==> src/rtl/hvac_zone_arbiter.sv <==
// Round-robin compressor arbiter for NZONES cooling zones. Urgent requests win selection, and
// min/max run and rest times are enforced. Optional `URGENT_PREEMPT_EN lets urgent requests cut a run short.
module hvac_zone_arbiter #(
  parameter int unsigned NZONES = 4,
  parameter int unsigned MIN_ON = 8,
  parameter int unsigned MAX_ON = 32,
  parameter int unsigned REST   = 4
) (
  input  logic              clk,
  input  logic              reset,
  input  logic              tick,
  input  logic [NZONES-1:0] req,
  input  logic [NZONES-1:0] urgent,
  output logic [NZONES-1:0] grant,
  output logic [2:0]        grant_id,
  output logic              compressor_on,
  output logic              lockout
);

  localparam int unsigned IdxW = (NZONES > 1) ? $clog2(NZONES) : 1;
  localparam logic [7:0]  MinOn   = 8'(MIN_ON);
  localparam logic [7:0]  MaxOn   = 8'(MAX_ON);
  localparam logic [7:0]  RestCnt = 8'(REST);

  if (NZONES < 2 || NZONES > 8) begin : gen_bad_nzones
    $error("NZONES must be in 2..8");
  end
  if (MIN_ON < 1 || MIN_ON > 255 || MAX_ON < MIN_ON || MAX_ON > 255 || REST > 255) begin : gen_bad_t
    $error("timing parameters out of range");
  end

  typedef enum logic [1:0] {StIdle, StRun, StRest} state_e;

  state_e              state_q, state_d;
  logic [7:0]          on_cnt_q, on_cnt_d;
  logic [7:0]          rest_cnt_q, rest_cnt_d;
  logic [IdxW-1:0]     last_id_q, last_id_d;
  logic [NZONES-1:0]   grant_q, grant_d;
  logic [2:0]          grant_id_q, grant_id_d;
  logic                comp_q, comp_d;
  logic                lockout_q, lockout_d;

  // Round-robin winner search starting just after the last served zone.
  logic [NZONES-1:0]   cand;
  logic                win_found;
  logic [IdxW-1:0]     win_idx;

  always_comb begin
    int idx_i;
    cand      = ((req & urgent) != '0) ? (req & urgent) : req;
    win_found = 1'b0;
    win_idx   = '0;
    idx_i     = 0;
    for (int i = 1; i <= int'(NZONES); i++) begin
      idx_i = (int'(last_id_q) + i) % int'(NZONES);
      if (!win_found && cand[idx_i[IdxW-1:0]]) begin
        win_found = 1'b1;
        win_idx   = idx_i[IdxW-1:0];
      end
    end
  end

  // Release qualifiers are taken from the counter value after this cycle's tick.
  logic [7:0] on_nxt;
  logic [7:0] rest_nxt;
  logic       own_req;
  logic       other_req;
  logic       own_urg;
  logic       other_urg;
  logic       min_ok;
  logic       max_hit;
  logic       preempt;
  logic       release_run;

  always_comb begin
    on_nxt    = (tick && on_cnt_q != 8'hFF) ? on_cnt_q + 8'd1 : on_cnt_q;
    rest_nxt  = (tick && rest_cnt_q != 8'hFF) ? rest_cnt_q + 8'd1 : rest_cnt_q;
    own_req   = |(req & grant_q);
    other_req = |(req & ~grant_q);
    own_urg   = |(req & urgent & grant_q);
    other_urg = |(req & urgent & ~grant_q);
    min_ok    = (on_nxt >= MinOn);
    max_hit   = (on_nxt >= MaxOn);
`ifdef URGENT_PREEMPT_EN
    preempt   = min_ok && !own_urg && other_urg;
`else
    preempt   = 1'b0;
`endif
    release_run = (min_ok && !own_req) || (max_hit && other_req) || preempt;
  end

  always_comb begin
    state_d    = state_q;
    on_cnt_d   = on_cnt_q;
    rest_cnt_d = rest_cnt_q;
    last_id_d  = last_id_q;
    grant_d    = grant_q;
    grant_id_d = grant_id_q;
    comp_d     = comp_q;
    lockout_d  = lockout_q;
    unique case (state_q)
      StIdle: begin
        if (win_found) begin
          state_d           = StRun;
          on_cnt_d          = 8'd0;
          last_id_d         = win_idx;
          grant_d           = '0;
          grant_d[win_idx]  = 1'b1;
          grant_id_d        = 3'(win_idx);
          comp_d            = 1'b1;
        end
      end
      StRun: begin
        on_cnt_d = on_nxt;
        if (release_run) begin
          grant_d    = '0;
          grant_id_d = 3'd0;
          comp_d     = 1'b0;
          rest_cnt_d = 8'd0;
          if (REST == 0) begin
            state_d   = StIdle;
            lockout_d = 1'b0;
          end else begin
            state_d   = StRest;
            lockout_d = 1'b1;
          end
        end
      end
      StRest: begin
        rest_cnt_d = rest_nxt;
        if (rest_nxt >= RestCnt) begin
          state_d   = StIdle;
          lockout_d = 1'b0;
        end
      end
      default: begin
        state_d    = StIdle;
        grant_d    = '0;
        grant_id_d = 3'd0;
        comp_d     = 1'b0;
        lockout_d  = 1'b0;
      end
    endcase
  end

  always_ff @(posedge clk or posedge reset) begin
    if (reset) begin
      state_q    <= StIdle;
      on_cnt_q   <= 8'd0;
      rest_cnt_q <= 8'd0;
      last_id_q  <= IdxW'(NZONES - 1);
      grant_q    <= '0;
      grant_id_q <= 3'd0;
      comp_q     <= 1'b0;
      lockout_q  <= 1'b0;
    end else begin
      state_q    <= state_d;
      on_cnt_q   <= on_cnt_d;
      rest_cnt_q <= rest_cnt_d;
      last_id_q  <= last_id_d;
      grant_q    <= grant_d;
      grant_id_q <= grant_id_d;
      comp_q     <= comp_d;
      lockout_q  <= lockout_d;
    end
  end

  assign grant         = grant_q;
  assign grant_id      = grant_id_q;
  assign compressor_on = comp_q;
  assign lockout       = lockout_q;

endmodule

==> config.mk <==
export PLATFORM = asap7
export DESIGN_NAME = hvac_zone_arbiter
export DESIGN_NICKNAME = d
export VERILOG_FILES = /design/src/rtl/hvac_zone_arbiter.sv
export SDC_FILE = /design/constraint.sdc
export NUM_CORES = 1
export LEC_CHECK = 0
export ABC_AREA = 1
export BUFFER_PORTS_ARGS = -buffer_cell BUFx3_ASAP7_75t_R
export CORE_MARGIN = 1
export CORE_UTILIZATION = 65
export CORNER = BC
export DETAILED_ROUTE_END_ITERATION = 7
export PLACE_DENSITY_LB_ADDON = 0.12
export SLEW_MARGIN = 20
export SYNTH_ARGS = -nofsm -noshare
export SYNTH_HDL_FRONTEND = slang
export SYNTH_SLANG_ARGS = --single-unit
==> constraint.sdc <==
# times in ps, capacitances in fF
create_clock -name clk -period 350 [get_ports clk]
set_input_delay 17.5 -clock clk [delete_from_list [all_inputs] [get_ports clk]]
set_output_delay 17.5 -clock clk [all_outputs]
set_load 5 [all_outputs]
==> flow_summary.json, run 1 <==
{
  "status": "finished, final reports clean",
  "fin_crit_ps": 258,
  "cp_slowest_cell": "DFFASRHQNx1",
  "die_area_sq_um": 86.2,
  "max_freq_mhz": 3880,
  "synth_comb_area_leader": "compound AO/OA/AOI/OAI gates",
  "syn2layout_area_growth_pct": 11.4,
  "die_w_um": 9.29,
  "path_clk_slew_ps": 34,
  "drt_wl_total_um": 532,
  "antenna_left": 0,
  "htree_levels": 1,
  "die_h_um": 9.29,
  "grt_max_degree": 29,
  "hpwl_um": 438,
  "drive_gt1_share_pct": 20.2,
  "leakage_nw": 18.2,
  "cts_buffer_depth": 2,
  "grt_first_pass_wirelength_um": 915,
  "slew_headroom_pct": 79.1,
  "rows": 26,
  "gp_congestion": 0.556,
  "cts_num_sinks": 28,
  "worst-path-max-fanout": 8,
  "cts_buffers": 3,
  "insertion_delay_ps": 38,
  "drv_cap": 0,
  "multi_input_area_sq_um": 21.2,
  "cp_slowest_stage_delay_ps": 62,
  "synth_adder_area_share_pct": 0,
  "post-route-drc-count": 0,
  "core_sq_um": 50.8,
  "numPortBuffers": 18,
  "worst_setup_path_end_kind": "flop",
  "power_density_mw_per_mm2": 19200,
  "ys_ff_latch": 28,
  "cts_tree": "done",
  "fin_tns_setup_ps": 0,
  "setup_viol": 0,
  "drt_first_pass_iters": 3,
  "root_buffer": "BUFx2",
  "synth-simple-area-share_pct": 24.7,
  "cpLargestDelayFamily": "compound AO/OA/AOI/OAI gates",
  "worstMarginPinSlew_ps": 67.0,
  "ys_seq_area_share_pct": 30.8,
  "yosys_warnings": 1,
  "ios": 20,
  "cpMostUsedCell": "OAI21x1",
  "viasPerCell": 6.54,
  "synth_cell_types": 32,
  "synth_compound_area_share_pct": 31.7,
  "via_count": 2348,
  "gr-total-overflow": 0,
  "total_power_uw": 738,
  "path_class": "flop to flop",
  "syn_area_sq_um": 34.5,
  "seqCellArea_sq_um": 10.6,
  "cts_setup_buffers": 0,
  "hold_viol_final": 0,
  "syn_area_per_cell_sq_um": 0.131,
  "cp-start-kind": "flop",
  "timing.final.crit_share_pct": 73.6,
  "fin_util_pct": 75.7,
  "ir_drop_mv": 3.88,
  "crit_chain": "NOR2x2, NAND2x2, OAI21x1, NAND2x2, INVx2, OAI21x1, OAI21x1, NAND2x2, NOR2x2, AOI21x1, OAI21x1",
  "synth-xor-area-share_pct": 5.11,
  "drt_iter0_markers": 42,
  "min_path_type": "input pin to flop",
  "slew_viol_final": 0,
  "arrival_ps": 291,
  "clock-skew-final_ps": 4.60,
  "n_fill_cell": 277,
  "rsz0062_at_grt": "no",
  "synthArstFlopShare_pct": 100,
  "initial_core_util_pct": 67.9,
  "crit_required_ps": 384,
  "grt_pass1_vias": 2089,
  "synthFlopType": "DFFASRHQNx1",
  "syn_inst": 264,
  "nets": 320,
  "wl_per_cell_um": 1.48,
  "track_usage_pct": 7.99,
  "r2r_setup_slack_ps": 92,
  "num_antenna_cells": 0,
  "path_buf_inv": 1
}
[cell usage in the layout, fill, tap and decap left out]
cell / netlist / final
OAI21x1: 42 / 42
NOR2x2: 4 / 4
OR4x1: 1 / 1
BUFx2: 2 / 4
XOR2x2: 6 / 6
XNOR2x2: 5 / 5
NOR3x1: 3 / 3
NOR2x1: 27 / 27
INVx2: 1 / 1
OA211x2: 1 / 1
AOI22x1: 2 / 2
NAND3x1: 5 / 5
NAND2x2: 6 / 6
BUFx3: 2 / 20
AND2x2: 8 / 8
AO22x1: 4 / 4
INVx1: 39 / 39
OA21x2: 3 / 3
NAND2x1: 26 / 26
OA31x2: 1 / 1
OR3x1: 1 / 1
AOI21x1: 24 / 24
TIEHIx1: 1 / 28
OR2x2: 3 / 3
DFFASRHQNx1: 28 / 28
AO21x1: 6 / 6
TIELOx1: 1 / 1
AOI211x1: 1 / 1
OAI22x1: 6 / 6
AOI221x1: 1 / 1
[cells in the mapped netlist, types with 2 or more instances]
| library cell | number | area (sq um) |
|---|---|---|
| XNOR2x2 | 5 | 0.802 |
| NAND2x2 | 6 | 0.875 |
| XOR2x2 | 6 | 0.962 |
| BUFx4f | 3 | 0.350 |
| NAND2x1 | 26 | 2.27 |
| NAND3x1 | 5 | 0.802 |
| AOI22x1 | 2 | 0.292 |
| AND2x2 | 8 | 0.700 |
| BUFx3 | 2 | 0.175 |
| OAI22x1 | 6 | 0.875 |
| BUFx2 | 2 | 0.146 |
| AO21x1 | 6 | 0.525 |
| INVx1 | 39 | 1.71 |
| AOI21x1 | 24 | 2.80 |
| OR2x2 | 3 | 0.262 |
| NOR2x2 | 4 | 0.583 |
| DFFASRHQNx1 | 28 | 10.6 |
| OAI21x1 | 42 | 4.90 |
| AO22x1 | 4 | 0.525 |
| OA21x2 | 3 | 0.306 |
| NOR2x1 | 27 | 2.36 |
| NOR3x1 | 3 | 0.481 |
[power breakdown]
part           internal [mW]  switching (mW)  leakage (nW)  total, mW
sequential             0.138          0.0377          2.96      0.176
clock                 0.0118          0.0346         0.130     0.0464
combinational          0.174           0.342          15.1      0.516
[worst paths after layout]
| path | cells after the start | to | start |
|---|---|---|---|
| setup reg to reg | 11 | rest_cnt_q[6] | on_cnt_q[0] |
| hold reg to reg | 1 | grant_id[1] | grant_id[1] |
| max in group asynchronous | 4 | last_id_q[0] | reset |
| setup / recovery | 11 | rest_cnt_q[6] | on_cnt_q[0] |
| hold / removal | 4 | on_cnt_q[6] | tick |
| min in group asynchronous | 4 | on_cnt_q[2] | reset |
[per-layer routing]
| metal | routed length [um] | track usage [%] | vias up |
|---|---|---|---|
| M1 | - | - | 918 |
| M2 | 213 | 20.5 | 1295 |
| M3 | 260 | 15.3 | 122 |
| M4 | 49 | 1.46 | 13 |
| M5 | 9 | 1.58 | 0 |
| M6 | 0 | 0 | 0 |
| M7 | 0 | 0 | - |
[state kept, by name, indices dropped and copies added, names as in the netlist]
signal	cells
compressor_on	1
grant_id	2
rest_cnt_q	8
on_cnt_q	8
grant	4
last_id_q	2
state_q	2
lockout	1
[per-stage QoR]
step	setup slack (ps)	instance area (sq um)	std cells	hold WS (ps)
2_1_floorplan	116	35.7	291	35.2
5_1_grt	83.2	38.4	359	5.61
3_5_place_dp	98.7	38.1	355	38.1
6_report	92.4	38.4	359	6.25
4_1_cts	93.9	38.4	359	6.07
3_3_place_gp	104	38.1	355	38.1
[cell families after synthesis]
logic type / Yosys count
AO/OA/AOI/OAI: 91
XOR/XNOR: 11
buffers and inverters: 48
other: 2
AND/OR/NAND/NOR: 84
flip-flops: 28
[worst min-delay path: cells and delay by family]
family                 cells  cell delay (ps)
buffers and inverters      1               11
AO/OA/AOI/OAI              3               31
[repair_timing]
item	CTS	global route
hold buffers	1	0
resized for setup	0	0
endpoints found under the hold margin	22	0
[cell type report]
class                   instances  area share, %
multi-input cells             186           55.2
flip-flops and latches         28           27.6
well taps                      52           3.95
tie cells                      29           3.30
clock buffers                   3          0.569
repair buffers                 21           4.74
inverters                      40           4.59
Note: power is estimated with default switching activity, not from simulation.
==> inputs of run 2 (changes only) <==
CORE_UTILIZATION = 55   (was 65)
clock period = 230 ps   (was 350 ps; I/O delays follow)
==> run 2 against run 1 <==
  * Utilization decreased by 10 points
  * Non-clock buffer count rose by 17
  * Sequential power up 47%
  * First-iteration DRC count stayed put
  * Clock-buffer cell count did not move
  * Critical path depth unchanged
  * Via count rose by 3.2%
==> flow_summary.json, run 2 (same netlist as run 1, synthesis figures left out) <==
{
  "status": "finished, final reports clean",
  "cts_buffers": 3,
  "num_antenna_cells": 0,
  "drv_cap": 0,
  "worst-path-max-fanout": 8,
  "timing.final.crit_share_pct": 96.6,
  "power_density_mw_per_mm2": 29600,
  "cpMostUsedCell": "OAI21x1",
  "min_path_type": "input pin to async pin",
  "track_usage_pct": 7.25,
  "fin_crit_ps": 222,
  "root_buffer": "BUFx2",
  "wl_m3_um": 266,
  "cp-start-kind": "flop",
  "crit_required_ps": 256,
  "arrival_ps": 248,
  "ios": 20,
  "path_clk_slew_ps": 36,
  "crit_chain": "NOR2x1, NAND2x1, OAI21x1, NAND3x1, OAI21x1, OAI21x1, NAND2x2, NOR2x2, AOI21x1, BUFx6f, OAI21x1",
  "setup_viol": 0,
  "worstMarginPinSlew_ps": 117,
  "antenna_left": 0,
  "fin_area_sq_um": 40.3,
  "rows": 29,
  "hold_viol_final": 0,
  "cpLargestDelayFamily": "simple AND/OR/NAND/NOR gates",
  "cts_tree": "done",
  "cts_buffer_depth": 2,
  "cts_num_sinks": 28,
  "insertion_delay_ps": 39,
  "worst_setup_path_end_kind": "flop",
  "viasPerCell": 6.33,
  "die_w_um": 9.92,
  "leakage_nw": 20.3,
  "drt_wl_total_um": 567,
  "place_area_sq_um": 39.4,
  "cp_slowest_cell": "DFFASRHQNx1",
  "max_freq_mhz": 4500,
  "wl_m4_um": 43,
  "drt_first_pass_iters": 3,
  "final_cell_mix": "42 x OAI21x1, 38 x INVx1, 34 x BUFx3, 28 x DFFASRHQNx1, 28 x TIEHIx1",
  "numPortBuffers": 18,
  "drt_iter0_markers": 42,
  "path_class": "flop to flop",
  "post-route-drc-count": 0,
  "initial_core_util_pct": 55.9,
  "syn2layout_area_growth_pct": 16.8,
  "ir_drop_mv": 6.52,
  "gp_congestion": 0.543,
  "hpwl_um": 457,
  "slew_viol_final": 0,
  "drt-m2-wl_um": 250,
  "core_sq_um": 61.7,
  "final_common_cell": "OAI21x1",
  "htree_levels": 1,
  "slew_headroom_pct": 63.5,
  "grt_pass1_vias": 2160,
  "die_h_um": 9.92,
  "clock-skew-final_ps": 3.63,
  "fin_util_pct": 65.3,
  "gr-total-overflow": 0,
  "die_area_sq_um": 98.4,
  "nets": 337,
  "wl_per_cell_um": 1.48,
  "path_buf_inv": 1,
  "grt_first_pass_wirelength_um": 959,
  "n_fill_cell": 343,
  "drive_gt1_share_pct": 25.2,
  "grt_max_degree": 19,
  "via_count": 2423,
  "cp_slowest_stage_delay_ps": 54
}
-- run 2: final cells by class --
| type | instances | area (sq um) | share of cell area [%] |
|---|---|---|---|
| multi-input cells | 186 | 21.3 | 52.8 |
| flip-flops and latches | 28 | 10.6 | 26.3 |
| repair buffers | 38 | 3.38 | 8.39 |
| inverters | 40 | 1.78 | 4.41 |
| well taps | 58 | 1.69 | 4.20 |
| tie cells | 29 | 1.27 | 3.15 |
| clock buffers | 3 | 0.219 | 0.542 |
| clock inverters | 1 | 0.0729 | 0.181 |
-- run 2: per-layer routing --
layer  vias up  global-route usage, %  share of wire (%)
M2        1348                   19.1                 44
M7           -                      0                  0
M4          10                   1.32                7.6
M3         112                   13.7                 47
M6           0                      0                  0
M5           0                   1.21                1.4
M1         953                      -                  -
-- run 2: worst paths after layout --
kind                              from       endpoint  slack, ps  cells after the start
max                        on_cnt_q[4]  rest_cnt_q[4]          8                     11
min                              reset  rest_cnt_q[1]          3                      3
max reg2reg                on_cnt_q[4]  rest_cnt_q[4]          8                     11
min reg2reg                grant_id[0]    grant_id[0]         39                      1
max in group asynchronous        reset       grant[1]        167                      4
min in group clk                  tick    on_cnt_q[6]         12                      5
-- run 2: worst reg2reg max path, stage delays in order, from the launching register on --
cell and delay [ps]:
DFFASRHQNx1 54, NOR2x1 19, NAND2x1 16, OAI21x1 16
NAND3x1 16, OAI21x1 13, OAI21x1 14, NAND2x2 11
NOR2x2 11, AOI21x1 9, BUFx6f 19, OAI21x1 13
-- run 2: what timing repair did --
item                                    CTS  global route
hold endpoints to repair                 16             0
endpoints found under the setup margin    0            12
setup buffers                             0             4
hold buffers                              2             0
gates resized for setup                   0             3
-- run 2: through the flow --
| step | power, mW | worst slack, ps | setup TNS (ps) | cells | hold slack (ps) |
|---|---|---|---|---|---|
| after floorplan | 0.976 | -3.10 | -24.8 | 291 | 29.2 |
| after global placement | 1.09 | 10.1 | 0 | 373 | 38.3 |
| after detailed placement | 1.09 | 6.34 | 0 | 373 | 38.1 |
| after CTS | 1.17 | 1.93 | 0 | 379 | 4.66 |
| after global routing | 1.24 | -0.329 | -0.359 | 383 | 5.07 |
| final | 1.19 | 7.73 | 0 | 383 | 2.51 |
-- run 2: where the power goes --
| part | internal, mW | total, mW | leakage (nW) | switching [mW] |
|---|---|---|---|---|
| registers | 0.210 | 0.258 | 2.96 | 0.0478 |
| logic | 0.309 | 0.857 | 17.1 | 0.548 |
| clock network | 0.0207 | 0.0796 | 0.179 | 0.0589 |
| total | 0.540 | 1.19 | 20.3 | 0.655 |
==> inputs of run 3 (changes only) <==
CELL_PAD_IN_SITES_DETAIL_PLACEMENT = 1   (was not set)
CELL_PAD_IN_SITES_GLOBAL_PLACEMENT = 1   (was not set)
CORE_UTILIZATION = 44   (was 55)
==> run 3 against run 2 <==
  * Combinational power grew 3.3%
  * Utilization shrank 11 points
  * First-iteration DRC count shrank 9.5%
  * Power grew 3.2%
  * Worst hold slack gained 0.72 ps
  * Largest cell class unchanged
  * Sequential power is essentially flat
==> flow_summary.json, run 3 (same netlist as run 1, synthesis figures left out) <==
{
  "min_path_type": "input pin to async pin",
  "drv_cap": 0,
  "pre_cts_slack_ps": 3.00,
  "arrival_ps": 248,
  "drt_iter0_markers": 38,
  "initial_core_util_pct": 45.4,
  "max_freq_mhz": 4480,
  "cts_tree": "done",
  "drt-m2-wl_um": 263,
  "hpwl_um": 535,
  "grt_max_degree": 18,
  "fin_crit_ps": 223,
  "cp-start-kind": "flop",
  "final.hold.worst_slack_ps": 3.24,
  "slew_headroom_pct": 65.4,
  "fin_tns_setup_ps": 0,
  "die_area_sq_um": 118,
  "cts_num_sinks": 28,
  "clock-skew-final_ps": 4.61,
  "die_h_um": 10.9,
  "numPortBuffers": 18,
  "cp_slowest_cell": "DFFASRHQNx1",
  "via_count": 2415,
  "wl_m3_um": 333,
  "drive_gt1_share_pct": 25.9,
  "setup_ws_ps": 6.91,
  "total_power_mw": 1.23,
  "p_int_uw": 575,
  "n_fill_cell": 568,
  "swShare_pct": 53.3,
  "wl_per_cell_um": 1.61,
  "gp_congestion": 0.530,
  "antenna_left": 0,
  "timing.final.crit_share_pct": 97.0,
  "cts_buffer_depth": 2,
  "worst-path-max-fanout": 7,
  "ios": 20,
  "setup_viol": 0,
  "worstMarginPinSlew_ps": 111,
  "clkPwrFrac_pct": 7.5,
  "ir_drop_mv": 6.79,
  "power_density_mw_per_mm2": 30100,
  "drt_wl_total_um": 633,
  "leakage_nw": 20.7,
  "status": "finished, final reports clean",
  "drt_first_pass_iters": 4,
  "gr-total-overflow": 0,
  "worst_setup_path_end_kind": "flop",
  "rsz0062_at_grt": "yes",
  "final_cell_mix": "42 x OAI21x1, 38 x INVx1, 36 x BUFx3, 28 x DFFASRHQNx1, 28 x TIEHIx1",
  "rows": 32,
  "cp_slowest_stage_delay_ps": 53,
  "core_sq_um": 76.0,
  "dp.cells": 379,
  "rr_worst_depth": 11,
  "grt_pass1_vias": 2333,
  "track_usage_pct": 6.87,
  "finalNonFillerCells": 392,
  "die_w_um": 10.9,
  "seqCellArea_sq_um": 10.6,
  "crit_chain": "NOR2x2, NAND2x2, OAI21x1, NAND3x1, OAI21x1, OAI21x1, NAND2x2, NOR2x2, BUFx6f, NOR2x2, OAI21x1",
  "root_buffer": "BUFx2",
  "path_class": "flop to flop",
  "p_comb_share_pct": 71.8,
  "wl_m4_um": 25,
  "grt_first_pass_wirelength_um": 1080,
  "multi_input_area_sq_um": 21.3,
  "p_switching_uw": 657,
  "crit_required_ps": 255,
  "insertion_delay_ps": 38,
  "num_antenna_cells": 0,
  "hold_viol_final": 0,
  "slew_viol_final": 0,
  "post-route-drc-count": 0,
  "final_common_cell": "OAI21x1",
  "htree_levels": 1,
  "nets": 340,
  "syn2layout_area_growth_pct": 18.6,
  "p_seq_share_pct": 20.7,
  "path_clk_slew_ps": 35,
  "cpMostUsedCell": "OAI21x1",
  "viasPerCell": 6.16,
  "cts_buffers": 3
}
-- run 3: metrics by stage --
step                      utilization (%)  area, sq um
final                                53.8         40.9
after global routing                 53.8         40.9
after CTS                            53.4         40.6
after detailed placement             52.1         39.7
after global placement               52.1         39.7
after floorplan                         -         35.7
-- run 3: final cells by class --
type / instances / area share, %
multi-input cells: 186 / 52.0
flip-flops and latches: 28 / 25.9
repair buffers: 41 / 9.12
well taps: 64 / 4.56
inverters: 40 / 4.34
tie cells: 29 / 3.10
clock buffers: 4 / 0.962
-- run 3: path summary, 6_finish.rpt --
path	start	end	slack (ps)
setup / recovery	on_cnt_q[0]	grant_id[0]	7
hold reg to reg	compressor_on	compressor_on	40
min in group clk	tick	on_cnt_q[6]	12
hold / removal	reset	on_cnt_q[3]	3
max in group asynchronous	reset	grant[3]	167
setup reg to reg	on_cnt_q[0]	grant_id[0]	7
-- run 3: worst max-delay path, delay by kind of cell, from the launching register on --
| family | cells | cell delay, ps |
|---|---|---|
| simple gates | 6 | 79 |
| compound gates | 4 | 55 |
| flops | 1 | 53 |
| buf+inv | 1 | 16 |
-- run 3: routing by layer --
metal	GRT usage (%)	share of wire, %
M6	0	0
M5	1.32	1.6
M3	14.7	53
M4	1.24	3.9
M2	15.8	42
M7	0	0
-- run 3: what timing repair did --
item                                   in CTS  in global routing
gates resized for setup                     0                  2
hold buffers                                2                  0
endpoints found under the hold margin      14                  0
pin swaps                                   0                  1
setup buffers                               4                  3
setup endpoints to repair                   5                 11
-- run 3: power by group through the flow --
stage	Combinational (mW)	Sequential [mW]	Clock [mW]
global placement	0.842	0.260	0
detailed placement	0.848	0.260	0
floorplan	0.717	0.259	0
finish	0.885	0.255	0.0926
CTS	0.876	0.256	0.0944
global route	0.928	0.259	0.0985
